**src/rtl/pkt_arb_pkg.sv**
```systemverilog
// Shared packet-framing definitions for the channel arbiter and the
// downstream framer. Both sides must agree on the 2-bit state encoding
// exposed on the arbiter's `state` port.
package pkt_arb_pkg;

  typedef enum logic [1:0] {
    STATE_IDLE = 2'b00,
    STATE_HEAD = 2'b01,
    STATE_DATA = 2'b10,
    STATE_TAIL = 2'b11
  } pkt_state_t;

endpackage

```
**src/rtl/pkt_channel_arbiter_rr_picker.sv**
```systemverilog
// rr_picker: combinational round-robin selector.
// Ports:
//   elig_i   - NUM_REQ-bit mask of requesters that may be chosen
//   rr_ptr_i - index at which the search starts (searching upward, wrapping)
//   sel_o    - index of the first eligible requester at or after rr_ptr_i
//   any_o    - high when at least one requester is eligible
module rr_picker
  import pkt_arb_pkg::*;
#(
  parameter int NUM_REQ = 4
) (
  input  logic [NUM_REQ-1:0]         elig_i,
  input  logic [$clog2(NUM_REQ)-1:0] rr_ptr_i,
  output logic [$clog2(NUM_REQ)-1:0] sel_o,
  output logic                       any_o
);

  localparam int IW = $clog2(NUM_REQ);

  // Walk the offsets from farthest to nearest so the nearest eligible
  // requester (lowest offset from the pointer) is the last one written.
  always_comb begin
    sel_o = '0;
    any_o = 1'b0;
    for (int k = NUM_REQ - 1; k >= 0; k--) begin
      if (elig_i[(int'(rr_ptr_i) + k) % NUM_REQ]) begin
        sel_o = IW'((int'(rr_ptr_i) + k) % NUM_REQ);
        any_o = 1'b1;
      end
    end
  end

endmodule

```
**src/rtl/pkt_channel_arbiter.sv**
```systemverilog
// pkt_channel_arbiter: shares one packet channel between NUM_REQ
// requesters. A requester wins the channel with a head beat and keeps it
// until its tail beat (or until the packet hits MAX_BEATS and is cut
// short); ownership then rotates round-robin.
// Ports:
//   clk, reset           - clock and synchronous active-high reset
//   req_valid/head/tail  - per-requester beat qualifiers (NUM_REQ bits)
//   req_data             - per-requester payload, requester i at [i*DATA_W +: DATA_W]
//   req_ready            - per-requester accept strobe
//   out_valid/head/tail  - muxed channel beat toward the consumer
//   out_data             - muxed payload
//   out_ready            - consumer accepts the beat
//   grant                - one-hot packet owner while a packet is open
//   state                - framing state (pkt_state_t encoding)
//   abort                - one-cycle pulse after a packet was force-terminated
module pkt_channel_arbiter
  import pkt_arb_pkg::*;
#(
  parameter int NUM_REQ   = 4,
  parameter int DATA_W    = 8,
  parameter int MAX_BEATS = 16
) (
  input  logic                       clk,
  input  logic                       reset,
  input  logic [NUM_REQ-1:0]         req_valid,
  input  logic [NUM_REQ-1:0]         req_head,
  input  logic [NUM_REQ-1:0]         req_tail,
  input  logic [NUM_REQ*DATA_W-1:0]  req_data,
  output logic [NUM_REQ-1:0]         req_ready,
  output logic                       out_valid,
  output logic                       out_head,
  output logic                       out_tail,
  output logic [DATA_W-1:0]          out_data,
  input  logic                       out_ready,
  output logic [NUM_REQ-1:0]         grant,
  output logic [1:0]                 state,
  output logic                       abort
);

  localparam int IW = $clog2(NUM_REQ);
  localparam int CW = $clog2(MAX_BEATS + 1);
  // Count value at which the next accepted beat is the last one allowed.
  localparam logic [CW-1:0] LIM_CNT = CW'(MAX_BEATS - 1);

  pkt_state_t    state_q, state_d;
  logic [IW-1:0] owner_q, owner_d;
  logic [IW-1:0] rr_ptr_q, rr_ptr_d;
  logic [CW-1:0] beat_cnt_q, beat_cnt_d;
  logic          abort_q, abort_d;

  logic          arb;
  logic [IW-1:0] pick_sel;
  logic          pick_any;
  logic [IW-1:0] sel;
  logic          beat_valid;
  logic          at_limit;
  logic          xfer;

  rr_picker #(
    .NUM_REQ (NUM_REQ)
  ) u_picker (
    .elig_i   (req_valid & req_head),
    .rr_ptr_i (rr_ptr_q),
    .sel_o    (pick_sel),
    .any_o    (pick_any)
  );

  // IDLE and TAIL are the cycles in which a new head may win the channel;
  // taking heads in TAIL gives zero-gap back-to-back packets.
  assign arb        = (state_q == STATE_IDLE) || (state_q == STATE_TAIL);
  assign sel        = arb ? pick_sel : owner_q;
  assign beat_valid = arb ? pick_any : req_valid[owner_q];
  assign at_limit   = !arb && (beat_cnt_q == LIM_CNT);

  assign out_valid  = !reset && beat_valid;
  assign out_head   = !reset && arb && pick_any;
  assign out_tail   = out_valid && (req_tail[sel] || at_limit);
  assign out_data   = reset ? '0 : req_data[int'(sel)*DATA_W +: DATA_W];
  assign xfer       = out_valid && out_ready;

  // Only the selected requester sees ready, and only for a beat the
  // channel would actually take, so a headless beat is never swallowed.
  always_comb begin
    req_ready = '0;
    if (out_valid && out_ready) begin
      req_ready[sel] = 1'b1;
    end
  end

  always_comb begin
    grant = '0;
    if (!reset && !arb) begin
      grant[owner_q] = 1'b1;
    end
  end

  assign state = state_q;
  assign abort = abort_q;

  always_comb begin
    state_d    = state_q;
    owner_d    = owner_q;
    rr_ptr_d   = rr_ptr_q;
    beat_cnt_d = beat_cnt_q;
    abort_d    = 1'b0;
    if (arb) begin
      if (xfer) begin
        owner_d    = sel;
        rr_ptr_d   = (sel == IW'(NUM_REQ - 1)) ? '0 : sel + IW'(1);
        beat_cnt_d = CW'(1);
        state_d    = req_tail[sel] ? STATE_TAIL : STATE_HEAD;
      end else if (!pick_any) begin
        state_d = STATE_IDLE;
      end
    end else if (xfer) begin
      beat_cnt_d = beat_cnt_q + CW'(1);
      state_d    = (req_tail[sel] || at_limit) ? STATE_TAIL : STATE_DATA;
      abort_d    = at_limit && !req_tail[sel];
    end
  end

  always_ff @(posedge clk) begin
    if (reset) begin
      state_q    <= STATE_IDLE;
      owner_q    <= '0;
      rr_ptr_q   <= '0;
      beat_cnt_q <= '0;
      abort_q    <= 1'b0;
    end else begin
      state_q    <= state_d;
      owner_q    <= owner_d;
      rr_ptr_q   <= rr_ptr_d;
      beat_cnt_q <= beat_cnt_d;
      abort_q    <= abort_d;
    end
  end

endmodule
```
**config.mk**
```make
export PLATFORM = ihp-sg13g2
export DESIGN_NAME = pkt_channel_arbiter
export DESIGN_NICKNAME = d
export VERILOG_FILES = /design/src/rtl/pkt_arb_pkg.sv /design/src/rtl/pkt_channel_arbiter_rr_picker.sv /design/src/rtl/pkt_channel_arbiter.sv
export SDC_FILE = /design/constraint.sdc
export NUM_CORES = 1
export LEC_CHECK = 0
export ABC_CLOCK_PERIOD_IN_PS = 1700
export BUFFER_PORTS_ARGS = -buffer_cell sg13g2_buf_2
export CAP_MARGIN = 30
export CORE_MARGIN = 24
export CORE_UTILIZATION = 48
export DETAILED_ROUTE_END_ITERATION = 12
export HOLD_SLACK_MARGIN = 0.12
export PLACE_DENSITY = 0.82
export SLEW_MARGIN = 20
export SYNTH_ARGS = -nofsm -noshare
export SYNTH_HDL_FRONTEND = slang
export SYNTH_SLANG_ARGS = --single-unit
```
**constraint.sdc**
```tcl
create_clock -name clk -period 1.7 [get_ports clk]
set_input_delay 0.34 -clock clk [delete_from_list [all_inputs] [get_ports clk]]
set_output_delay 0.34 -clock clk [all_outputs]
set_load 0.1 [all_outputs]
```
After elaboration in Yosys (flattened, before gate mapping)
Cells that the tools add are included.

Output and inout port bits: 22. Word-level logic and storage cells: 93. Register bits after elaboration: 12. Input port bits: 47.

Multiplexer cells: 42. Reduce and logical (&&, ||, !) cells: 23. Equality and inequality tests: 4. Shift operators: 1. $lt $le $gt $ge: 8. Bitwise gates (word level): 5. $add $sub $neg: 5.

Operators by type and width (number): indexed part select 32 x 6 -> 8 bit (1); 2-to-1 mux 2 bit (11); 2-to-1 mux 1 bit (17); 2-to-1 mux 5 bit (3); binary-select mux 1 bit (select 2 bit) (6); < comparator 3 x 4 -> 1 bit (second input constant) (3); logical AND 1 bit (10); < comparator 2 x 3 -> 1 bit (second input constant) (3); 2-to-1 mux 4 bit (2); 2-to-1 mux 8 bit (1); OR reduction 2 bit (3); adder 5 x 1 -> 5 bit (second input constant) (1); equality test 5 x 4 -> 1 bit (second input constant) (1); adder 2 x 1 -> 2 bit (second input constant) (2); adder 2 bit (second input constant) (2); bitwise AND 4 bit (1); demux 1 bit (select 2 bit) (2); equality test 2 bit (second input constant) (2); greater-or-equal comparator 2 x 1 -> 1 bit (second input constant) (2); AND reduction 2 bit (2); bitwise AND 1 bit (first input constant) (3); zero test 1 bit (3); OR reduction 3 bit (1); zero test 2 bit (1); 4 further kinds (5).

Logic depth before layout (Yosys ltp)
Gate-level depths: netlist of the first run.

Depth in word-level cells: 17. Gate-level depth with buffers: 8. Depth with buffers taken out: 6.

Cells and area by module
A second synthesis of the first run with hierarchy kept.

Cells, all modules: 134. Area total of the unflattened synthesis: 2073.8 um^2.

By module, submodules not included: pkt_channel_arbiter (instances 1, seq. area each 587.9 um^2, area an instance 1939.5 um^2, cells each 121); rr_picker (instances 1, seq. area each 0.0 um^2, area an instance 134.3 um^2, cells each 13).

Least setup slack after synthesis of the first run
No wires, ideal clock.

Path type: register to output. Start point: reg state_q[1] (netlist: state[1]). End point: out grant[0]. Path slack: -712 ps. Buffers on the path: 0. Data arrival time: 2072 ps. Cell stages (with the launch flop): 3. Data required time: 1360 ps. Cell sequence: dfrbpq_1 xnor2_1 nor4_1.

Cells in the longest elaborated chain, start to end: 5. Elaborated cells between the ends (all ways): 6. Classes of those cells: 1 x eq/ne; 1 x mux; 4 x reduce/logical.

Ends and longest elaborated chain: start: declaration (RTL line pkt_channel_arbiter.sv:45) `pkt_state_t state_q, state_d;`; start signal: assignment (RTL line pkt_channel_arbiter.sv:130) `state_q <= state_d;`; equality test 2 bit / zero test 2 bit (equally long branches) (RTL line pkt_channel_arbiter.sv:70) `assign arb = (state_q == STATE_IDLE) || (state_q == STATE_TAIL);`; logical OR 1 bit * (RTL line pkt_channel_arbiter.sv:70); zero test 1 bit * (RTL line pkt_channel_arbiter.sv:92) `if (!reset && !arb) begin`; logical AND 1 bit * (RTL line pkt_channel_arbiter.sv:92); 2-to-1 mux 4 bit * (RTL line pkt_channel_arbiter.sv:92); end: declaration (RTL line pkt_channel_arbiter.sv:35) `output logic [NUM_REQ-1:0] grant,`.

Every way passes the cells marked *; elsewhere a longest branch is shown, timed or not.

Worst setup path in the final report of the first run
Start point: in req_valid[3]. End point: reg rr_ptr_q[1].

Cells in the longest elaborated chain, start to end: 12. Elaborated cells between the ends (all ways): 30. Classes of those cells: 1 x add/sub; 1 x eq/ne; 24 x mux; 1 x bitwise; 3 x reduce/logical.

Ends and longest elaborated chain: start: declaration (RTL line pkt_channel_arbiter.sv:25) `input logic [NUM_REQ-1:0] req_valid,`; parallel branches: the longest is 12 deep, another holds adder 2 x 1 -> 2 bit; end signal: assignment (RTL line pkt_channel_arbiter.sv:132) `rr_ptr_q <= rr_ptr_d;`; end: declaration (RTL line pkt_channel_arbiter.sv:47) `logic [IW-1:0] rr_ptr_q, rr_ptr_d;`.

Parallel ways; which one is timed is not known. The select of a mux whose other input is x is not followed. A chain may end at the register's enable or synchronous reset.

==> results list, run 1 <==
* Final-layout fill cell count: 62
- Clock tree from TritonCTS: done
- The number of max-fanout violations in the final report came to 0.
- FP Rows: 17
* Clock Skew: 0.00432 ns
- In this run the tool buffered the top-level ports with 68 buffer cells.
- Number of buffers on the longest clock path: 2
- Failing checks: negative setup slack
- For this run, the number of Yosys warnings is 1.
* Global-route wire length before repair: 13600 um
- Of the post-synthesis cell area, the dominant cell type holds 0.274.
- STA classifies the critical path endpoint as a flop.
- The die is 115 um tall.
- Unrepaired setup endpoints after global routing: true
* Sequential fraction of the synthesis area: 0.274
- The cell sitting at the root of the clock tree is a sg13g2_buf_2.
- The tightest min-delay check is of the input port to flop type.
- In this run the number of H-tree levels came out at 1.
- For this design the ratio of total power to cell area is 478 nW/um^2.
- Netlist Area Pre-Place: 2150 sq um
- After synthesis, the cell types taking the most area are sg13g2_dfrbpq_1, sg13g2_a22oi_1, sg13g2_o21ai_1.
* Die Footprint: 13200 sq um
- In the final design database the tool counted 364 nets.
- Compared with the post-synthesis result, the final layout area differs by 92.1%.
- Largest area contributor in the netlist: sg13g2_dfrbpq_1
* Leakage dissipation: 0.0734 uW
* Average instance area after synthesis: 12.6 sq um
- Critical path class: input port to flop
- Final hold violations: 0
- Max-cap violations in this run came to 0.
- Detailed placement ended at an HPWL of between 6000 and 7000 um.
- Final core occ: 0.963
- Of the cells placed in the final design, the portion with a size suffix greater than 1 is 0.364.
* Data arrival time of the critical path: 2.32 ns
* Global routing usage summed across all routing layers: 0.0967
- Iteration count of the initial detailed-routing pass: 5
- Setup slack on the critical path of the routed design comes to -0.563 ns.
* Gate Count Post-Synth: 171
- During tapcell insertion the tool placed 0 well taps.
* Number of vias after detailed routing: 2260
* GP Congestion: 0.609
- Largest net degree at the start of global routing: 9
- The total overflow left after global routing is 0.
- For the finished layout, the period the worst path requires is 2.26 ns.
* Vias in the first global route: 1913
- WL final: 11600 um
- Sort of element at the start of the critical path: input port
* I/O pin total: 69
* Worst-case headroom to the max-slew limit: 0.877
* Fraction of the cycle the final worst path needs: 1.33
* Maximum frequency from static timing analysis: 0.442 GHz
- Vias/cell: about 7.2
- The worst-case IR drop observed on VDD is 7.81 mV.
- The floorplan step set the die width to 115 um.
* Clock-pin slew of the registers on the worst-case setup and hold paths: roughly 0.08 ns
* Slew @ Worst Pin: 0.309 ns
* Worst-skew pair later-pin latency: 0.17 ns
- Most used flip-flop cell after synthesis: sg13g2_dfrbpq_1
- Unique masters post-synth: 31
- Most common library cells after synthesis: sg13g2_a22oi_1, sg13g2_o21ai_1, sg13g2_a21oi_1
- For this block, the initial DRC count from the detailed router was approximately 380.
- The most common cell in the synthesized netlist is sg13g2_a22oi_1.
* Critical-path maximum fanout: 3
* Cts bufs inserted: 3
* DRC Markers: 0
- Antenna Violating Nets Remaining: 0
- The initial utilization of the core area, before any placement, comes to 0.501.
* Placed Instance Area: ~3700 sq um
- Data on the critical path is required at its endpoint by 1.76 ns.
* Status: finished, violations left
* Final std cell area, no fill: 4130 sq um
* Inserted Diodes: 0
* Pins over their slew limit: 0
* Register bit count reported by yosys: 12
- Clock Sinks: 12
* Number of antenna violations at the first check in global routing: 0
- Final setup violation count: 20
- Total core area: 4290 sq um
- Post-detailed-route wirelength per cell: 36.8 um
[final timing paths]
kind,cells after the start,slack (ns),from,to
max,20,-0.56,req_valid[3],rr_ptr_q[1]$_SDFFE_PP0P_
min,2,0.37,reset,beat_cnt_q[3]$_SDFFE_PP0P_
max reg2reg,19,-0.54,rr_ptr_q[0]$_SDFFE_PP0P_,rr_ptr_q[1]$_SDFFE_PP0P_
min reg2reg,2,0.37,beat_cnt_q[3]$_SDFFE_PP0P_,beat_cnt_q[3]$_SDFFE_PP0P_
[sequential cells by signal, summed over array words and instances (netlist names)]
signal,cells
beat_cnt_q,5
owner_q,2
rr_ptr_q,2
state,2
abort,1
[power breakdown]
part / internal (uW) / switching [uW]
Combinational: 587 / 839
Sequential: 420 / 23.2
Clock: 42.0 / 60.5
[cells in the final DEF, fill, tap and decap left out, types with 2 or more instances in the layout]
master,n
sg13g2_nor4_2,4
sg13g2_a21oi_2,11
sg13g2_nand2_1,13
sg13g2_mux4_1,2
sg13g2_buf_2,60
sg13g2_nand2_2,2
sg13g2_a21oi_1,6
sg13g2_a21o_1,6
sg13g2_nor2b_1,3
sg13g2_tiehi,12
sg13g2_nand3_1,7
sg13g2_dfrbpq_2,4
sg13g2_o21ai_1,17
sg13g2_nor2_1,13
sg13g2_buf_8,8
sg13g2_dfrbpq_1,8
sg13g2_a221oi_1,4
sg13g2_and4_1,2
sg13g2_and2_2,7
sg13g2_a22oi_1,18
sg13g2_buf_16,15
sg13g2_nor3_1,3
sg13g2_and2_1,8
sg13g2_buf_1,58
sg13g2_inv_1,12
sg13g2_nand3b_1,2
[per-stage QoR]
step           worst slack (ns)  hold WS (ns)  std cells  power (uW)  setup TNS [ns]
3_5_place_dp             -0.140         0.327        283        1590           -1.20
3_3_place_gp            -0.0941         0.300        283        1570          -0.740
4_1_cts                  -0.138         0.347        305        1780           -1.40
5_1_grt                  -0.559         0.372        316        2020           -5.73
2_1_floorplan            -0.175         0.289        182        1140           -1.43
6_report                 -0.563         0.366        316        1970           -5.30
[cell type report]
class | count | area (sq um) | share of cell area
Sequential cell | 12 | 595 | 0.144
Tie cell | 12 | 87.1 | 0.0211
Multi-Input combinational cell | 138 | 1530 | 0.371
Inverter | 12 | 65.3 | 0.0158
Timing Repair Buffer | 138 | 1810 | 0.439
Clock buffer | 4 | 34.5 | 0.00835
[critical path: stages]
cell             delay [ns]
sg13g2_buf_16          0.05
sg13g2_and2_1          0.11
sg13g2_buf_1           0.08
sg13g2_o21ai_1         0.11
sg13g2_a221oi_1        0.31
sg13g2_o21ai_1         0.19
sg13g2_buf_1           0.11
sg13g2_buf_1           0.07
sg13g2_buf_1           0.09
sg13g2_buf_1           0.09
sg13g2_buf_1           0.08
sg13g2_buf_1           0.08
sg13g2_buf_1           0.07
sg13g2_buf_1           0.07
sg13g2_buf_1           0.07
sg13g2_buf_1           0.08
sg13g2_buf_1           0.08
sg13g2_buf_2           0.08
sg13g2_nor3_2          0.10
sg13g2_nor2b_1         0.06
[timing repair]
action,CTS,global route
gates cloned,0,0
endpoints found under the setup margin,14,20
pin swaps,28,20
resized for setup,16,12
hold buffers,0,0
setup buffers,18,13
[cell families (layout without fill, tap and decap cells)]
group | after synthesis | after routing | share of synthesized area
compound gates | 62 | 62 | 0.299
other cells | 1 | 12 | 0.00338
simple gates | 71 | 71 | 0.299
flops | 12 | 12 | 0.274
mux | 3 | 3 | 0.0439
buf+inv | 20 | 154 | 0.0675
xor+xnor | 2 | 2 | 0.0135
[per-layer routing]
layer,track usage,routed length (um),vias up
Metal3,0.146,4790,313
Metal2,0.237,4700,1027
Metal1,-,-,914
Metal4,0.0174,2060,6
Metal5,0,61,-
Note: power is estimated with default switching activity, not from simulation.
==> run 2: changes to the inputs <==
Settings changed: ABC_AREA set to 1, CORE_UTILIZATION 48 to 46, PLACE_DENSITY 0.82 to 0.81.
==> results list, run 2 <==
- The flow did not finish.
- The flow stopped in clock tree synthesis (4_1_cts).
- Stop err: [ERROR DPL-0038] Utilization greater than 100%, impossible to legalize
- The synthesized netlist occupies a cell area of about 1900 sq um.
* Average instance area after synthesis: 11.7 sq um
- Most common library cells after synthesis: sg13g2_nand2_1, sg13g2_a22oi_1, sg13g2_a21oi_1, sg13g2_inv_1, sg13g2_nand3_1
* Number of buffers on the longest clock path: 2
- At the end of routability-driven placement, the weighted congestion stood at roughly 0.61.
- In this run the vertical extent of the chip is about 110 um.
- Count of hold buffers inserted by post-cts repair: 0
* Max H-tree Level: 1
* Sequential fraction of the synthesis area: 0.302
- The number of gates resized after CTS was 28.
- Most frequent cell after synthesis: sg13g2_nand2_1
- Width of the die: roughly 110 um
* Warnings, synthesis: 1
- FP Rows: 16
- Detailed placement finished with a half-perimeter wire length of 7330 um.
- Most used flip-flop cell after synthesis: sg13g2_dfrbpq_1
- Post-CTS repair timing setup buffer count: 47
* Top cell type's share of synthesized area: 0.302
* I/O pin total: 69
- Unique masters post-synth: 25
* Buffers added on ports: 68
- Clock Sinks: 12
* Register bit count reported by yosys: 12
* Cts bufs inserted: 3
* Gate Count Post-Synth: 166
- Largest area contributor in the netlist: sg13g2_dfrbpq_1
- In this run the clock root is driven by a sg13g2_buf_2.
- The number of placed instances, taps included, is a little under 300.
* Leading cell types by total area after synthesis: sg13g2_dfrbpq_1, sg13g2_nand2_1, sg13g2_a22oi_1
* Starting utilization of the core area: 0.496
-- run 2: cell families after synthesis --
| family | share of synthesized area |
|---|---|
| XOR/XNOR | 0.0149 |
| flip-flops | 0.302 |
| AO/OA/AOI/OAI | 0.231 |
| AND/OR/NAND/NOR | 0.384 |
| buffers and inverters | 0.0644 |
| other | 0.00373 |
-- run 2: metrics by stage --
step                      setup WS [ns]  hold slack (ns)  TNS [ns]  cell area (sq um)
after floorplan                   -1.45            0.277    -20.49               2130
after detailed placement         -0.432            0.296     -5.77               3630
after global placement           -0.188            0.290     -2.03               3630
==> run 3: changes to the inputs <==
Settings changed: CORE_AREA set to 24 24 115 118, CORE_MARGIN 24 to not set, CORE_UTILIZATION 46 to not set, DIE_AREA set to 0 0 139 142, HOLD_SLACK_MARGIN 0.12 to not set, PLACE_DENSITY 0.81 to not set, PLACE_DENSITY_LB_ADDON set to 0.15.
==> results list, run 3 <==
* Sequential fraction of the synthesis area: 0.302
- Measured along the x axis, the die boundary spans 139 um.
- Final hold violations: 0
- Most frequent standard cell in the layout excluding fill and tap cells: sg13g2_buf_2
- For the pin with the worst max-slew slack, the measured transition is 0.258 ns.
- Largest net degree at the start of global routing: 9
- In the routed design, unresolved DRC markers number 0.
* Number of vias after detailed routing: 1637
* Time the worst path needs with I/O delays and setup: 1.98 ns
* Clock-pin slew of the registers on the worst-case setup and hold paths: 0.05 ns
* Cts bufs inserted: 3
- The initial utilization of the core area, before any placement, comes to 0.236.
- Summing every instance area after synthesis gives 1950 sq um.
- Most used flip-flop cell after synthesis: sg13g2_dfrbpq_1
- Fill cells in the final layout number approximately 500.
- Area of the multi-input gates: 1400 sq um
- The HPWL after detailed placement is 6190 um.
- Register bit count reported by yosys: 12
* Clock Sinks: 12
- The die is 142 um tall.
- Clock Skew: 0.00788 ns
* Largest area contributor in the netlist: sg13g2_dfrbpq_1
- Summed over all cells, the static leakage comes to 0.301 uW.
- Once layout is complete, the cells apart from fillers number between 300 and 400.
- Worst hold path type: flop to flop
- The finished cells cover 4040 sq um.
* Worst hold path depth: 2
- By area the synthesized netlist is led by sg13g2_dfrbpq_1, sg13g2_nand2_1, sg13g2_a22oi_1.
- Placed Instance Area: 3720 sq um
* FP Rows: 24
- For the worst setup path, the data arrival time is 1.64 ns.
- The number of max-fanout violations in the final report is 0.
- Setup violations remaining at the end of the flow were counted as 13.
* P&R area growth vs syn: 108%
* Global-route wire length before repair: ~11000 um
* Antenna Violating Nets Remaining: 0
* Inserted Diodes: 0
- Dividing the final minimum period by the clock period gives 1.16.
- Count of hold buffers inserted by post-cts repair: 0
- Summed over all layers, the routed wires come to 7330 um.
- Register bank with the most flops: beat_cnt_q
* Maximum frequency from static timing analysis: about 0.51 GHz
* Most common library cells after synthesis: sg13g2_nand2_1, sg13g2_a22oi_1, sg13g2_a21oi_1, sg13g2_inv_1, sg13g2_nand3_1
* Critical path class: flop to output pin
* GP Congestion: 0.533
- Failing checks: negative setup slack
- Along the worst path, the maximum fanout reaches 8.
- Sort of element at the start of the critical path: flop
- The number of global-route vias before repair was 1735.
- Post-detailed-route wirelength per cell: approximately 23 um
- The die covers approximately 20000 sq um.
- CTS placed an instance of sg13g2_buf_4 at the clock tree root.
* Average instance area after synthesis: 11.7 sq um
- The library cells used most frequently in the layout, excluding fill and tap cells, are sg13g2_buf_2, sg13g2_buf_1, sg13g2_a22oi_1.
* Storage cell area: 593 sq um
- In this run the number of H-tree levels came out at 1.
* Number of nets in the layout: 363
- Vias/cell: between 5 and 6
- STA classifies the critical path endpoint as an output pin.
* Power per Cell Area: 796 nW/um^2
- Warnings, synthesis: 1
- Number of flip-flops in the largest register: 5
* I/O pin total: 69
* Max cap viols: 0
- Clock tree from TritonCTS: done
- Pins over their slew limit: 0
- Iteration count of the initial detailed-routing pass: 4
* Number of antenna violations at the first check in global routing: 0
- # Taps: 0
* Unrepaired setup endpoints after global routing: true
- Fraction of final layout cells with drive strength greater than 1: 0.470
- Worst-skew pair later-pin latency: 0.18 ns
* Worst Reg-to-Reg Cells: 17
* Worst-case headroom to the max-slew limit: 0.897
* Number of placed instances, taps included: 298
* Gate Count Post-Synth: between 150 and 200
* First-iteration detailed-routing DRC count: 60
* Total core area: 8230 sq um
- The longest clock path from root to sink contains 2 buffers.
- Buffers added on ports: roughly 70
- Most frequent cell after synthesis: sg13g2_nand2_1
- Overall Power: 3220 uW
- Critical path data required time: 1.36 ns
* Congestion Overflow GR: 0
* Unique masters post-synth: 25
- Top cell type's share of synthesized area: 0.302
- Setup total negative slack on the finished layout was measured at -3.07 ns.
- Across all setup checks in the final design, the least slack found is -0.277 ns.
- Worst slack on hold paths: 0.306 ns
* Global routing usage summed across all routing layers: 0.0492
- The worst-case IR drop observed on VDD is approximately 10 mV.
* Status: finished, violations left
-- run 3: cell counts after synthesis --
No cell type changed its count.
-- run 3: cells by family (layout without fill, tap and decap cells) --
| group | Yosys count | after routing | share of synthesized area |
|---|---|---|---|
| flops | 12 | 12 | 0.302 |
| xor+xnor | 2 | 2 | 0.0149 |
| compound gates | 45 | 45 | 0.231 |
| other cells | 1 | 12 | 0.00373 |
| buf+inv | 21 | 159 | 0.0644 |
| simple gates | 85 | 85 | 0.384 |
-- run 3: final cells by class --
cell class	count	share of cell area
inverters	20	0.0328
tie cells	12	0.0215
multi-input cells	132	0.346
clock buffers	4	0.0126
repair buffers	135	0.440
flip-flops and latches	12	0.147
-- run 3: final timing paths --
kind,start,end,slack (ns)
max,rr_ptr_q[0]$_SDFFE_PP0P_,out_data[0],-0.28
min,beat_cnt_q[3]$_SDFFE_PP0P_,beat_cnt_q[3]$_SDFFE_PP0P_,0.31
max reg2reg,rr_ptr_q[0]$_SDFFE_PP0P_,rr_ptr_q[0]$_SDFFE_PP0P_,0.03
min reg2reg,beat_cnt_q[3]$_SDFFE_PP0P_,beat_cnt_q[3]$_SDFFE_PP0P_,0.31
-- run 3: critical path: stages (launching register included) --
cell	delay [ns]
sg13g2_dfrbpq_2	0.23
sg13g2_buf_1	0.08
sg13g2_nand3_1	0.12
sg13g2_nand2_1	0.08
sg13g2_buf_1	0.09
sg13g2_nand2_2	0.05
sg13g2_nand2_2	0.03
sg13g2_nand2_2	0.04
sg13g2_nand2_2	0.03
sg13g2_nor2_2	0.03
sg13g2_nor2_2	0.10
sg13g2_inv_4	0.06
sg13g2_a21oi_2	0.08
sg13g2_buf_8	0.10
sg13g2_a22oi_1	0.09
sg13g2_a21oi_2	0.13
sg13g2_buf_16	0.12
-- run 3: timing repair --
item	4_1_cts	5_1_grt
endpoints found under the hold margin	0	0
pin swaps	26	21
endpoints found under the setup margin	20	27
setup buffers	12	3
resized for setup	19	21
gates cloned	0	0
-- run 3: metal layers --
metal,GRT usage,up-vias,routed length (um)
Metal1,-,880,-
Metal5,0,-,0
Metal3,0.0698,26,2680
Metal4,0,0,138
Metal2,0.136,731,4520
-- run 3: power by group --
part / switching [uW] / total, uW / internal (uW)
Combinational: 1410 / 2580 / 1170
Clock: 68.4 / 140 / 71.8
Sequential: 35.7 / 498 / 462
-- run 3: through the flow --
stage	worst slack (ns)	util
global route	-0.414	0.491
detailed placement	-0.256	0.453
finish	-0.277	0.491
global placement	-0.234	0.453
CTS	-0.268	0.477
floorplan	-1.45	-
==> run 4: changes to the inputs <==
Settings changed: ABC_AREA 1 to not set.
==> results list, run 4 (synthesized netlist as in run 1, its figures left out) <==
- The die covers 19700 sq um.
- GP Congestion: 0.598
- The number of max-slew violations in the final report came to 0.
- Critical-path maximum fanout: 8
* I/O pin total: 69
- Critical path class: input port to output pin
- Largest net degree at the start of global routing: 9
- In this design, the critical path's most frequently occurring cell is sg13g2_buf_8.
- Most frequent standard cell in the layout excluding fill and tap cells: sg13g2_buf_1
- STA puts the critical path data required time at between 1 and 1.5 ns.
* Worst-case headroom to the max-slew limit: 0.910
- TritonCTS built the clock tree.
* Number of vias after detailed routing: roughly 1.7k
- The number of clock buffers added by TritonCTS is 3.
- The flow ran to the end, but the final reports show violations.
* Width of the die: 139 um
* Starting utilization of the core area: 0.261
- At the end of the flow the core is filled with cells to 0.494.
- In this run the core area contains 24 standard-cell rows.
* Clock-pin slew of the registers on the worst-case setup and hold paths: around 0.050 ns
* Power per Cell Area: ~460 nW/um^2
* Cells along the critical path: buf_8, and2_2, and2_1, or4_1, buf_2, o21ai_1, buf_8, a22oi_1, a21oi_2, buf_16
* Root buffer selected by CTS: sg13g2_buf_4
- Reg2Reg Launch Point: state[1]$_SDFFE_PP0P_
- The flow inserted 0 tap cells.
- P&R area growth vs syn: 89.0%
* Max cap viols: 0
- First-iteration detailed-routing DRC count: 38
* Number of antenna violations at the first check in global routing: 0
- The final reports fail on negative setup slack.
- The register with the most flip-flops in the layout has 5 of them.
- Final-layout fill cell count: between 500 and 600
- Worst hold path type: flop to flop
- Clock Skew: between 0.0015 and 0.002 ns
* Buffers added on ports: just under 70
- Clock Sinks: 12
- In the layout the commonest cells are sg13g2_buf_1, sg13g2_buf_2, sg13g2_a22oi_1.
- Leakage dissipation: between 0.2 and 0.3 uW
* Final hold violations: 0
* Vias/cell: 5.43
- Worst path max stage delay: roughly 0.26 ns
- Crit-path slowest cell: sg13g2_or4_1
* Max H-tree Level: 1
- Register bank with the most flops: beat_cnt_q
- 0 antenna diodes ended up in the layout.
- Worst-case setup margin in the final layout: -0.153 ns
- After detailed routing, the number of remaining DRC violations is 0.
* Fraction of the cycle the final worst path needs: 1.09
- The number of hold buffers added after CTS was 0.
- Maximum VDD drop: about 5.5 mV
- Worst slack on hold paths: 0.327 ns
- The number of max-fanout violations in the final report is 0.
* Final HPWL from detailed placement: about 6300 um
- Including well taps, the total number of placed cells is between 200 and 300.
- Setup violations remaining at the end of the flow were counted as 13.
- Maximum frequency from static timing analysis: between 0.5 and 0.6 GHz
- For this run the aggregate overflow at the end of global routing stands at 0.
- After layout, the minimum clock period comes to ~1.9 ns.
- Prior to clock tree synthesis, the placed netlist has a worst setup slack of -0.148 ns.
- Antenna Violating Nets Remaining: 0
- HP Start: beat_cnt_q[3]$_SDFFE_PP0P_
- Data arrival time of the critical path: 1.51 ns
- Dividing the detail-routed wire length by the instance count gives 24.6 um.
- The number of global-route vias before repair came to 1752.
* Unrepaired setup endpoints after global routing: true
* Global routing usage summed across all routing layers: 0.0511
* Slew @ Worst Pin: 0.225 ns
- Number of buffers on the longest clock path: 2
- The first global-routing pass estimated roughly 11000 um of wire.
- Total core area: 8230 sq um
* Worst-skew pair later-pin latency: 0.18 ns
- Non-filler instance count after layout: approximately 310
- The worst setup path is captured at an output pin.
* Iteration count of the initial detailed-routing pass: 4
- Fraction of final layout cells with drive strength greater than 1: 0.358
- Number of nets in the layout: 355
- Sort of element at the start of the critical path: input port
* CP startpoint: req_valid[0]
- The die is 142 um tall.
- WL final: 7560 um
[run 4: cell count changes in the layout (fill, tap and decap cells not counted), moves of 4 or more]
cell	change
sg13g2_a21o_1	+5
sg13g2_a221oi_1	+4
sg13g2_and2_1	+8
sg13g2_and2_2	+5
sg13g2_buf_2	-10
sg13g2_inv_2	-4
sg13g2_nand2_2	-15
sg13g2_nand3_1	-8
sg13g2_nor2_1	+6
sg13g2_nor2_2	-9
sg13g2_nor3_2	-7
sg13g2_o21ai_1	+9
[run 4: path summary, 6_finish.rpt]
kind | endpoint | slack [ns] | depth (start not counted)
setup / recovery | out_data[2] | -0.15 | 10
hold / removal | beat_cnt_q[3]$_SDFFE_PP0P_ | 0.33 | 2
setup reg to reg | abort$_SDFF_PP0_ | 0.16 | 12
hold reg to reg | beat_cnt_q[3]$_SDFFE_PP0P_ | 0.33 | 2
[run 4: routing by layer]
layer	GRT usage	wire length [um]	share of wire
Metal5	0	0	0
Metal2	0.115	3570	0.47
Metal3	0.0922	3890	0.51
Metal4	0	102	0.013
[run 4: per-stage QoR]
step	cell area (sq um)	TNS [ns]	power (uW)
global route	4060	-2.96	1950
detailed placement	3680	-1.24	1600
global placement	3680	-1.17	1600
finish	4060	-1.55	1860
CTS	3940	-1.37	1810
floorplan	2340	-1.43	1140
[run 4: final cells by class]
class / instances / area [sq um] / area share
Inverter: 12 / 65.3 / 0.0161
Tie cell: 12 / 87.1 / 0.0214
Sequential cell: 12 / 593 / 0.146
Clock buffer: 4 / 50.8 / 0.0125
Multi-Input combinational cell: 138 / 1530 / 0.376
Timing Repair Buffer: 129 / 1740 / 0.428
[run 4: repair_timing]
action / in CTS / in global routing
pin swaps: 15 / 21
setup buffers: 14 / 9
endpoints found under the setup margin: 13 / 17
resized for setup: 11 / 10
[run 4: critical path, delay by kind of cell]
| kind | cells | cell delay (ns) |
|---|---|---|
| buffers and inverters | 4 | 0.41 |
| AO/OA/AOI/OAI | 3 | 0.33 |
| AND/OR/NAND/NOR | 3 | 0.43 |
[run 4: report_power, final]
group,switching (uW),internal (uW)
Clock,64.2,71.6
Combinational,724,565
Sequential,16.9,422
